--- src/rtl/clap_sequencer_if.sv ---
// rtl/clap_sequencer_if.sv - energy stream handshake between energy stage and clap sequencer
//
// Signals:
//   energy_data   unsigned energy word, ENERGY_WIDTH bits
//   energy_valid  energy word valid
//   energy_ready  consumer accepts energy
// Modports:
//   master  energy producer (drives data/valid, observes ready)
//   slave   clap sequencer (observes data/valid, drives ready)

interface clap_sequencer_if #(
    parameter int ENERGY_WIDTH = 37
);
    logic [ENERGY_WIDTH-1:0] energy_data;
    logic                    energy_valid;
    logic                    energy_ready;

    modport master (
        output energy_data,
        output energy_valid,
        input  energy_ready
    );

    modport slave (
        input  energy_data,
        input  energy_valid,
        output energy_ready
    );
endinterface

--- src/rtl/clap_sequencer.sv ---
// rtl/clap_sequencer.sv - double-clap detector that toggles a light state from an energy stream
//
// Ports:
//   clock          single clock
//   nreset         synchronous active-low reset
//   energy         energy stream (slave side of clap_sequencer_if)
//   threshold      unsigned trip level, sampled every cycle
//   toglite_state  light state, toggles on each detected double-clap
//   clap_pulse     one-cycle strobe per detected double-clap
//   state_dbg      current state: IDLE=0 CLAP1=1 GAP=2 CLAP2=3 HOLDOFF=4

module clap_sequencer #(
    parameter int ENERGY_WIDTH    = 37,
    parameter int MAX_CLAP_CYCLES = 5_000_000,
    parameter int MIN_GAP_CYCLES  = 5_000_000,
    parameter int MAX_GAP_CYCLES  = 40_000_000,
    parameter int HOLDOFF_CYCLES  = 25_000_000
) (
    input  logic                    clock,
    input  logic                    nreset,
    clap_sequencer_if.slave         energy,
    input  logic [ENERGY_WIDTH-1:0] threshold,
    output logic                    toglite_state,
    output logic                    clap_pulse,
    output logic [2:0]              state_dbg
);

    typedef enum logic [2:0] {
        IDLE    = 3'd0,
        CLAP1   = 3'd1,
        GAP     = 3'd2,
        CLAP2   = 3'd3,
        HOLDOFF = 3'd4
    } state_t;

    // Timeout L fires on the last cycle of an L-cycle stay (timer == L-1).
    localparam logic [31:0] CLAP_LAST    = 32'(MAX_CLAP_CYCLES - 1);
    localparam logic [31:0] GAP_LAST     = 32'(MAX_GAP_CYCLES - 1);
    localparam logic [31:0] HOLDOFF_LAST = 32'(HOLDOFF_CYCLES - 1);
    localparam logic [31:0] GAP_MIN      = 32'(MIN_GAP_CYCLES);

    state_t      state;
    state_t      next_state;
    logic [31:0] timer;
    logic        ready_q;
    logic        toggle_q;
    logic        pulse_q;
    logic        do_toggle;
    logic        accepted;
    logic        hi;
    logic        lo;

    assign energy.energy_ready = ready_q;
    assign toglite_state       = toggle_q;
    assign clap_pulse          = pulse_q;
    assign state_dbg           = state;

    // Events only exist on accepted beats; between the two levels is the
    // hysteresis band, which produces neither event.
    assign accepted = energy.energy_valid & ready_q;
    assign hi       = accepted & (energy.energy_data > threshold);
    assign lo       = accepted & (energy.energy_data < (threshold >> 1));

    // Events are tested before timeouts so an event on the final timer
    // cycle still wins.
    always_comb begin
        next_state = state;
        do_toggle  = 1'b0;
        case (state)
            IDLE: begin
                if (hi) next_state = CLAP1;
            end
            CLAP1: begin
                if (lo)                      next_state = GAP;
                else if (timer == CLAP_LAST) next_state = HOLDOFF;
            end
            GAP: begin
                // A burst that arrives too early is treated as a fresh first clap.
                if (hi)                     next_state = (timer >= GAP_MIN) ? CLAP2 : CLAP1;
                else if (timer == GAP_LAST) next_state = IDLE;
            end
            CLAP2: begin
                if (lo) begin
                    next_state = HOLDOFF;
                    do_toggle  = 1'b1;
                end else if (timer == CLAP_LAST) begin
                    next_state = HOLDOFF;
                end
            end
            HOLDOFF: begin
                if (timer == HOLDOFF_LAST) next_state = IDLE;
            end
            default: next_state = IDLE;
        endcase
    end

    always_ff @(posedge clock) begin
        if (!nreset) begin
            state    <= IDLE;
            timer    <= '0;
            ready_q  <= 1'b0;
            toggle_q <= 1'b0;
            pulse_q  <= 1'b0;
        end else begin
            state    <= next_state;
            // The first cycle in any state always sees timer == 0, including
            // a GAP -> CLAP1 restart.
            timer    <= (next_state != state) ? 32'd0 : timer + 32'd1;
            ready_q  <= 1'b1;
            pulse_q  <= do_toggle;
            if (do_toggle) toggle_q <= ~toggle_q;
        end
    end

endmodule

--- src/flat_wrapper.sv ---
// flat-port wrapper written by rule: the top's interface ports become plain ports
module clap_sequencer_flat 
#(
    parameter int ENERGY_WIDTH    = 37,
    parameter int MAX_CLAP_CYCLES = 5_000_000,
    parameter int MIN_GAP_CYCLES  = 5_000_000,
    parameter int MAX_GAP_CYCLES  = 40_000_000,
    parameter int HOLDOFF_CYCLES  = 25_000_000
)
  (clock, nreset, threshold, toglite_state, clap_pulse, state_dbg, energy_energy_data, energy_energy_valid, energy_energy_ready);
  clap_sequencer_if #(.ENERGY_WIDTH(ENERGY_WIDTH)) energy_i ();
  input  logic clock;
  input  logic nreset;
  input  logic [ENERGY_WIDTH-1:0] threshold;
  output logic toglite_state;
  output logic clap_pulse;
  output logic [2:0] state_dbg;
  input wire logic [$bits(energy_i.energy_data)-1:0] energy_energy_data;
  input wire logic [$bits(energy_i.energy_valid)-1:0] energy_energy_valid;
  output wire logic [$bits(energy_i.energy_ready)-1:0] energy_energy_ready;
  assign energy_i.energy_data = energy_energy_data;
  assign energy_i.energy_valid = energy_energy_valid;
  assign energy_energy_ready = energy_i.energy_ready;
  clap_sequencer #(.ENERGY_WIDTH(ENERGY_WIDTH), .MAX_CLAP_CYCLES(MAX_CLAP_CYCLES), .MIN_GAP_CYCLES(MIN_GAP_CYCLES), .MAX_GAP_CYCLES(MAX_GAP_CYCLES), .HOLDOFF_CYCLES(HOLDOFF_CYCLES)) u_core (.clock(clock), .nreset(nreset), .energy(energy_i), .threshold(threshold), .toglite_state(toglite_state), .clap_pulse(clap_pulse), .state_dbg(state_dbg));
endmodule
--- config.mk ---
export PLATFORM = asap7
export DESIGN_NAME = clap_sequencer_flat
export DESIGN_NICKNAME = d
export VERILOG_FILES = /design/src/rtl/clap_sequencer_if.sv /design/src/rtl/clap_sequencer.sv /design/src/flat_wrapper.sv
export SDC_FILE = /design/constraint.sdc
export NUM_CORES = 1
export LEC_CHECK = 0
export ABC_AREA = 1
export CAP_MARGIN = 20
export CORE_MARGIN = 3
export CORE_UTILIZATION = 25
export CORNER = BC
export CTS_BUF_LIST = BUFx16f_ASAP7_75t_R
export DETAILED_ROUTE_END_ITERATION = 8
export DONT_BUFFER_PORTS = 1
export PLACE_DENSITY = 0.44
export SYNTH_ARGS = -nofsm -noshare
export SYNTH_HDL_FRONTEND = slang
export SYNTH_SLANG_ARGS = --single-unit
--- constraint.sdc ---
# times in ps, capacitances in fF
create_clock -name clock -period 300 [get_ports clock]
set_clock_uncertainty 15 [all_clocks]
set_input_delay 60 -clock clock [delete_from_list [all_inputs] [get_ports clock]]
set_output_delay 60 -clock clock [all_outputs]
set_load 2 [all_outputs]
==> run_results.csv, run 1 <==
group,metric,value,unit
pwr,p_int,453,µW
drt,routed_wl,1.64,mm
setup_path,r2r-start,"u_core.timer[13]$_SDFF_PP0_",
timing,grt_setup_unrepaired,"no",
cts,cts_buffers,5,
cts,cts_root_buf,"BUFx16f",
cells_and_area,area_growth,7.84,%
yosys,synth-seq-cells,38,
worst_hold_path,hold_start,"nreset",
drt,wl_m3,710,µm
cells_and_area,seqCellArea,11.1,µm²
global_route,globalRouteOverflowTotal,0,
cells_and_area,multi_input_area,62.7,µm²
cells_and_area,mostFrequentLayoutCell,"INVx1",
placed_design,dp.cells,836,
global_route,grt_pass1_wl,2.57,mm
cells_and_area,stdcell_count,844,
timing,slew_headroom,82.4,%
timing,finalCritPeriodShare,91.6,%
cts,clock-sinks,38,
global_route,grt_max_degree,15,
cells_and_area,layout_common_cells,"115 x INVx1, 99 x NOR2x1, 90 x NAND2x1",
pwr,power_density,7420,nW/µm²
placed_design,port_buffers,0,
global_route,grt.total_usage,3.43,%
yosys,synth_ff_type,"DFFHQNx1",
placed_design,place_area,87.2,µm²
yosys,syn_inst,689,
yosys,ys_top_cells_by_area,"DFFHQNx1 13%, NOR3x2 11%, NOR2x1 10%",
drt,num_vias,4950,
yosys,yosysSeqAreaShare,13.4,%
cells_and_area,num_antenna_cells,0,
cts,post_cts_resized,0,
drt,wl_per_cell,1.94,µm
floorplan,coreArea,323,µm²
flow_run,drv_cap,0,
worst_hold_path,min_path_type,"in -> reg",
floorplan,core.rowCount,66,
cts,cts_tree,"done",
yosys,yosysTopAreaCell,"DFFHQNx1",
setup_path,critPathCaptureType,"register",
pwr,ir_drop,3.53,mV
pwr,pwr-share-comb,34.2,%
yosys,postSynthAreaPerCell,0.120,µm²
cts,cts_setup_buffers,0,
cts,path_clk_slew,10,ps
setup_path,cp.arrival,285,ps
drt,dr_wl_m4,251,µm
placed_design,hpwl,1.50,mm
floorplan,fp.dieW,24.2,µm
setup_path,path_cells,"XOR2x2 > NOR2x1 > NAND2x2 > NOR2x2 > NAND2x2 > INVx2 > NAND2x1 > OAI21x1 > OAI21x1 > AOI21x1 > NAND3x2 > BUFx24 > NOR3x1",
pwr,seq_power_share,29.9,%
timing,finalSetupViolCount,0,
yosys,syn_nets,766,
floorplan,dieArea,584,µm²
setup_path,cp_slowest_cell,"BUFx24",
cts,cts_buffer_depth,2,
placed_design,place_congestion,0.519,
pwr,swShare,31.4,%
drt,drt_iter0_drc,57,
cts,clock_latency,33,ps
drt,wl_m2,580,µm
setup_path,startpoint,"energy_energy_data[33]",
setup_path,crit_buf_inv,2,
cells_and_area,fin_area,89.0,µm²
pwr,switchingPower,208,µW
yosys,syn_area,82.6,µm²
floorplan,die_height,24.2,µm
drt,drc,0,
drt,ant_nets,0,
floorplan,io_pins,83,
setup_path,critPathLaunchType,"input port",
yosys,yosysWarningCount,1,
setup_path,cp_slowest_stage_delay,26,ps
cts,htree_levels,2,
drt,highest_layer,"M5",
setup_path,worstPathRequired,311,ps
yosys,synth_top_area_share,13.4,%
cells_and_area,nNetsFinal,789,
floorplan,start_util,25.5,%
cells_and_area,drive_gt1_share,27.1,%
drt,post_drt_via_cell_ratio,5.86,
timing,slew_violations,0,
pwr,leakage,0.0549,µW
drt,drt_first_pass_iters,4,
cells_and_area,n_fill_cell,1519,
global_route,grt_pass1_vias,5022,
setup_path,critPathKind,"in -> reg",
timing,period_needed,275,ps
timing,fmax,3640,MHz
yosys,ys_types,38,
setup_path,critical_path.top_delay_family,"simple AND/OR/NAND/NOR gates",
timing,setup_tns,0,ps
timing,hold_viol_final,0,
yosys,ys_async_sr_fraction,0,%
pwr,p_clk_share,35.9,%
timing,worst_pin_slew,56.3,ps
run_status,outcome,"completed",
setup_path,crit_fanout,14,
-- power by group through the flow --
stage	Clock, µW	Combinational (µW)	Sequential, µW
after floorplan	0	214	203
after global placement	0	229	202
after detailed placement	0	228	202
after CTS	241	229	198
after global routing	246	237	197
final	237	226	198
-- cell usage after synthesis (11+ instances only) --
master	instances
NOR2x1	99
NAND2x1	90
INVx2	11
DFFHQNx1	38
AOI21x1	41
INVx1	115
NAND2x2	13
NOR3x2	31
AND3x1	16
AND2x2	14
XOR2x2	25
OAI21x1	52
XNOR2x2	33
-- through the flow --
stage / hold WS [ps] / util, % / power [µW] / setup slack, ps
floorplan: 31.5 / - / 417 / 5.25
global placement: 33.6 / 27.0 / 431 / -6.41
detailed placement: 34.3 / 27.0 / 431 / -7.68
CTS: 11.6 / 27.5 / 667 / 31.3
global route: 12.2 / 27.5 / 681 / 17.1
finish: 13.6 / 27.5 / 661 / 25.2
-- final timing paths --
path	to	slack [ps]	cells after the start
worst min register to register	u_core.toglite_state$_SDFFE_PN0P_	35	1
worst max-delay path	u_core.timer[0]$_SDFF_PP0_	25	13
worst min-delay path	u_core.state_dbg[1]$_SDFF_PN0_	14	1
worst max register to register	u_core.timer[0]$_SDFF_PP0_	27	9
-- layer usage --
metal / GRT usage [%] / vias to the layer above
M1: - / 2146
M2: 6.48 / 2594
M3: 6.32 / 166
M4: 2.93 / 44
M5: 1.17 / 0
M6: 0 / 0
M7: 0 / -
-- cells by family after synthesis --
kind of cell	share of synthesized area [%]
adders and majority gates	0.318
buffers and inverters	10.6
AOI/OAI and AO/OA	16.2
xor gates and xnor gates	15.5
and+or+nand+nor	43.9
DFF	13.4
-- area by class of cell --
class | instances | share of cell area [%]
Inverter | 127 | 6.45
Clock inverter | 2 | 0.147
Timing Repair Buffer | 34 | 4.37
Clock buffer | 5 | 1.80
Tap cell | 132 | 4.32
Sequential cell | 38 | 12.4
Multi-Input combinational cell | 506 | 70.5
-- registers in the layout, summed over array words and instances (netlist names) --
register                    count
u_core.state_dbg                3
u_core.timer                   32
u_core.energy.energy_ready      1
u_core.clap_pulse               1
u_core.toglite_state            1
-- timing repair --
action	CTS	global route
hold buffers	1	0
endpoints found under the setup margin	0	0
hold endpoints to repair	1	0
Power figures use the tool's default switching activity.
==> run 2: changes to the inputs <==
REMOVE_ABC_BUFFERS = 1   (was unset)
==> run 2 against run 1 <==
  * Highest routed layer unchanged
  * Core utilization about the same
  * Maximum frequency increased by 0.95%
  * Critical path type unchanged
  * Sequential cell count unchanged
  * Sequential power about the same
==> run_results.csv, run 2 (synthesis gave the netlist of run 1 again) <==
group,metric,value,unit
placed_design,hpwl,1.56,mm
cts,clock-sinks,38,
flow_run,drv_cap,0,
cells_and_area,drive_gt1_share,27.8,%
placed_design,port_buffers,0,
cells_and_area,nNetsFinal,796,
global_route,grt_pass1_vias,4945,
timing,hold_viol_final,0,
global_route,grt.total_usage,3.52,%
run_status,outcome,"completed",
pwr,swShare,31.3,%
worst_hold_path,min_path_type,"in -> reg",
timing,finalSetupViolCount,0,
pwr,seq_power_share,30.2,%
cts,cts_tree,"done",
global_route,grt_util_m3,6.52,%
pwr,ir_drop,2.94,mV
drt,post_drt_via_cell_ratio,5.86,
cts,path_clk_slew,8,ps
placed_design,place_congestion,0.541,
setup_path,critPathCaptureType,"register",
timing,slew_violations,0,
cts,cts_buffer_depth,2,
floorplan,dieArea,584,µm²
floorplan,fp.dieW,24.2,µm
drt,num_vias,4991,
cells_and_area,seqCellArea,11.1,µm²
floorplan,io_pins,83,
cts,cts_hold_buf,0,
worst_hold_path,hold_start,"nreset",
drt,drt_first_pass_iters,4,
timing,grt_setup_unrepaired,"no",
global_route,use_m4,1.83,%
cells_and_area,layout_common_cells,"115 x INVx1, 99 x NOR2x1, 90 x NAND2x1",
pwr,p_int,451,µW
cts,clock_latency,32,ps
cells_and_area,num_antenna_cells,0,
pwr,p_clk_share,35.6,%
timing,worst_pin_slew,54.1,ps
floorplan,die_height,24.2,µm
timing,setup_tns,0,ps
setup_path,startpoint,"threshold[23]",
setup_path,r2r-start,"u_core.timer[1]$_SDFF_PP0_",
setup_path,crit_fanout,8,
cts,htree_levels,2,
cells_and_area,postLayoutCoreUtil,27.6,%
floorplan,core.rowCount,66,
cells_and_area,mostFrequentLayoutCell,"INVx1",
cts,post_cts_resized,0,
drt,wl_per_cell,1.99,µm
pwr,switchingPower,205,µW
timing,finalCritPeriodShare,90.7,%
cells_and_area,largest-register,"u_core.timer",
global_route,globalRouteOverflowTotal,0,
pwr,power_density,7360,nW/µm²
setup_path,worstPathRequired,305,ps
drt,drt_iter0_drc,56,
timing,period_needed,272,ps
floorplan,coreArea,323,µm²
drt,routed_wl,1.69,mm
global_route,grt_pass1_wl,2.65,mm
cells_and_area,largest_reg_flops,32,
pwr,leakage,0.0549,µW
drt,drc,0,
global_route,grt_util_m2,7.36,%
pwr,pwr-share-comb,34.2,%
cts,cts_root_buf,"BUFx16f",
placed_design,place_ws,-6.94,ps
cells_and_area,n_fill_cell,1521,
setup_path,critPathKind,"in -> reg",
cells_and_area,area_growth,7.95,%
timing,fmax,3670,MHz
global_route,grt-busiest-layer,"M2",
floorplan,start_util,25.5,%
cells_and_area,multi_input_area,62.7,µm²
cts,cts_buffers,5,
drt,ant_nets,0,
setup_path,critPathLaunchType,"input port",
timing,slew_headroom,83.1,%
timing,fin_ws,27.8,ps
setup_path,cp.arrival,277,ps
global_route,grt_max_degree,12,
cts,cts_setup_buffers,0,
## run 2: changes by cell type in the layout (fill, tap and decap cells not counted)
| cell | previous run | this run |
|---|---|---|
| BUFx2 | 1 | 0 |
| BUFx24 | 2 | 0 |
| BUFx6f | 4 | 7 |
| BUFx3 | 27 | 34 |
| INVx2 | 12 | 13 |
| INVx3 | 2 | 1 |
## run 2: critical path, stage by stage
cell and delay, ps:
XNOR2x2 25, NAND2x1 16, NOR2x2 12, NAND2x2 11, NOR2x1 9, NAND2x1 10
NOR2x1 9, NOR2x1 9, AOI21x1 14, INVx2 8, NOR2x1 8, OAI21x1 16
NOR2x2 19, BUFx6f 26, NOR3x2 10
## run 2: area by class of cell
class	count	share of cell area, %
Multi-Input combinational cell	506	70.4
Sequential cell	38	12.4
Inverter	127	6.45
Timing Repair Buffer	41	4.48
Tap cell	132	4.32
Clock buffer	5	1.80
Clock inverter	2	0.131
## run 2: metrics by stage
step           instance area [µm²]  hold WS [ps]  cells  power, µW
2_1_floorplan                 79.5          31.5    671        398
3_3_place_gp                  87.4          33.3    844        430
3_5_place_dp                  87.4          33.6    844        429
4_1_cts                       89.1          2.57    851        664
5_1_grt                       89.1          1.55    851        678
6_report                      89.1          3.02    851        656
## run 2: routing by layer
| metal | wire [µm] | part of all wire (%) |
|---|---|---|
| M7 | 0 | 0 |
| M6 | 0 | 0 |
| M5 | 130 | 7.7 |
| M4 | 162 | 9.6 |
| M3 | 728 | 43 |
| M2 | 672 | 40 |
## run 2: power by group through the flow
stage	registers (µW)	logic [µW]	clock network (µW)
after floorplan	203	195	0
after global placement	202	227	0
after detailed placement	202	227	0
after CTS	198	228	238
after global routing	198	237	244
final	198	224	234
## run 2: path summary, 6_finish.rpt
kind / slack [ps] / depth (start not counted) / endpoint
worst max-delay path: 28 / 15 / u_core.timer[22]$_SDFF_PP0_
worst min-delay path: 3 / 0 / u_core.energy.energy_ready$_DFF_P_
worst max register to register: 37 / 9 / u_core.timer[2]$_SDFF_PP0_
worst min register to register: 34 / 1 / u_core.toglite_state$_SDFFE_PN0P_
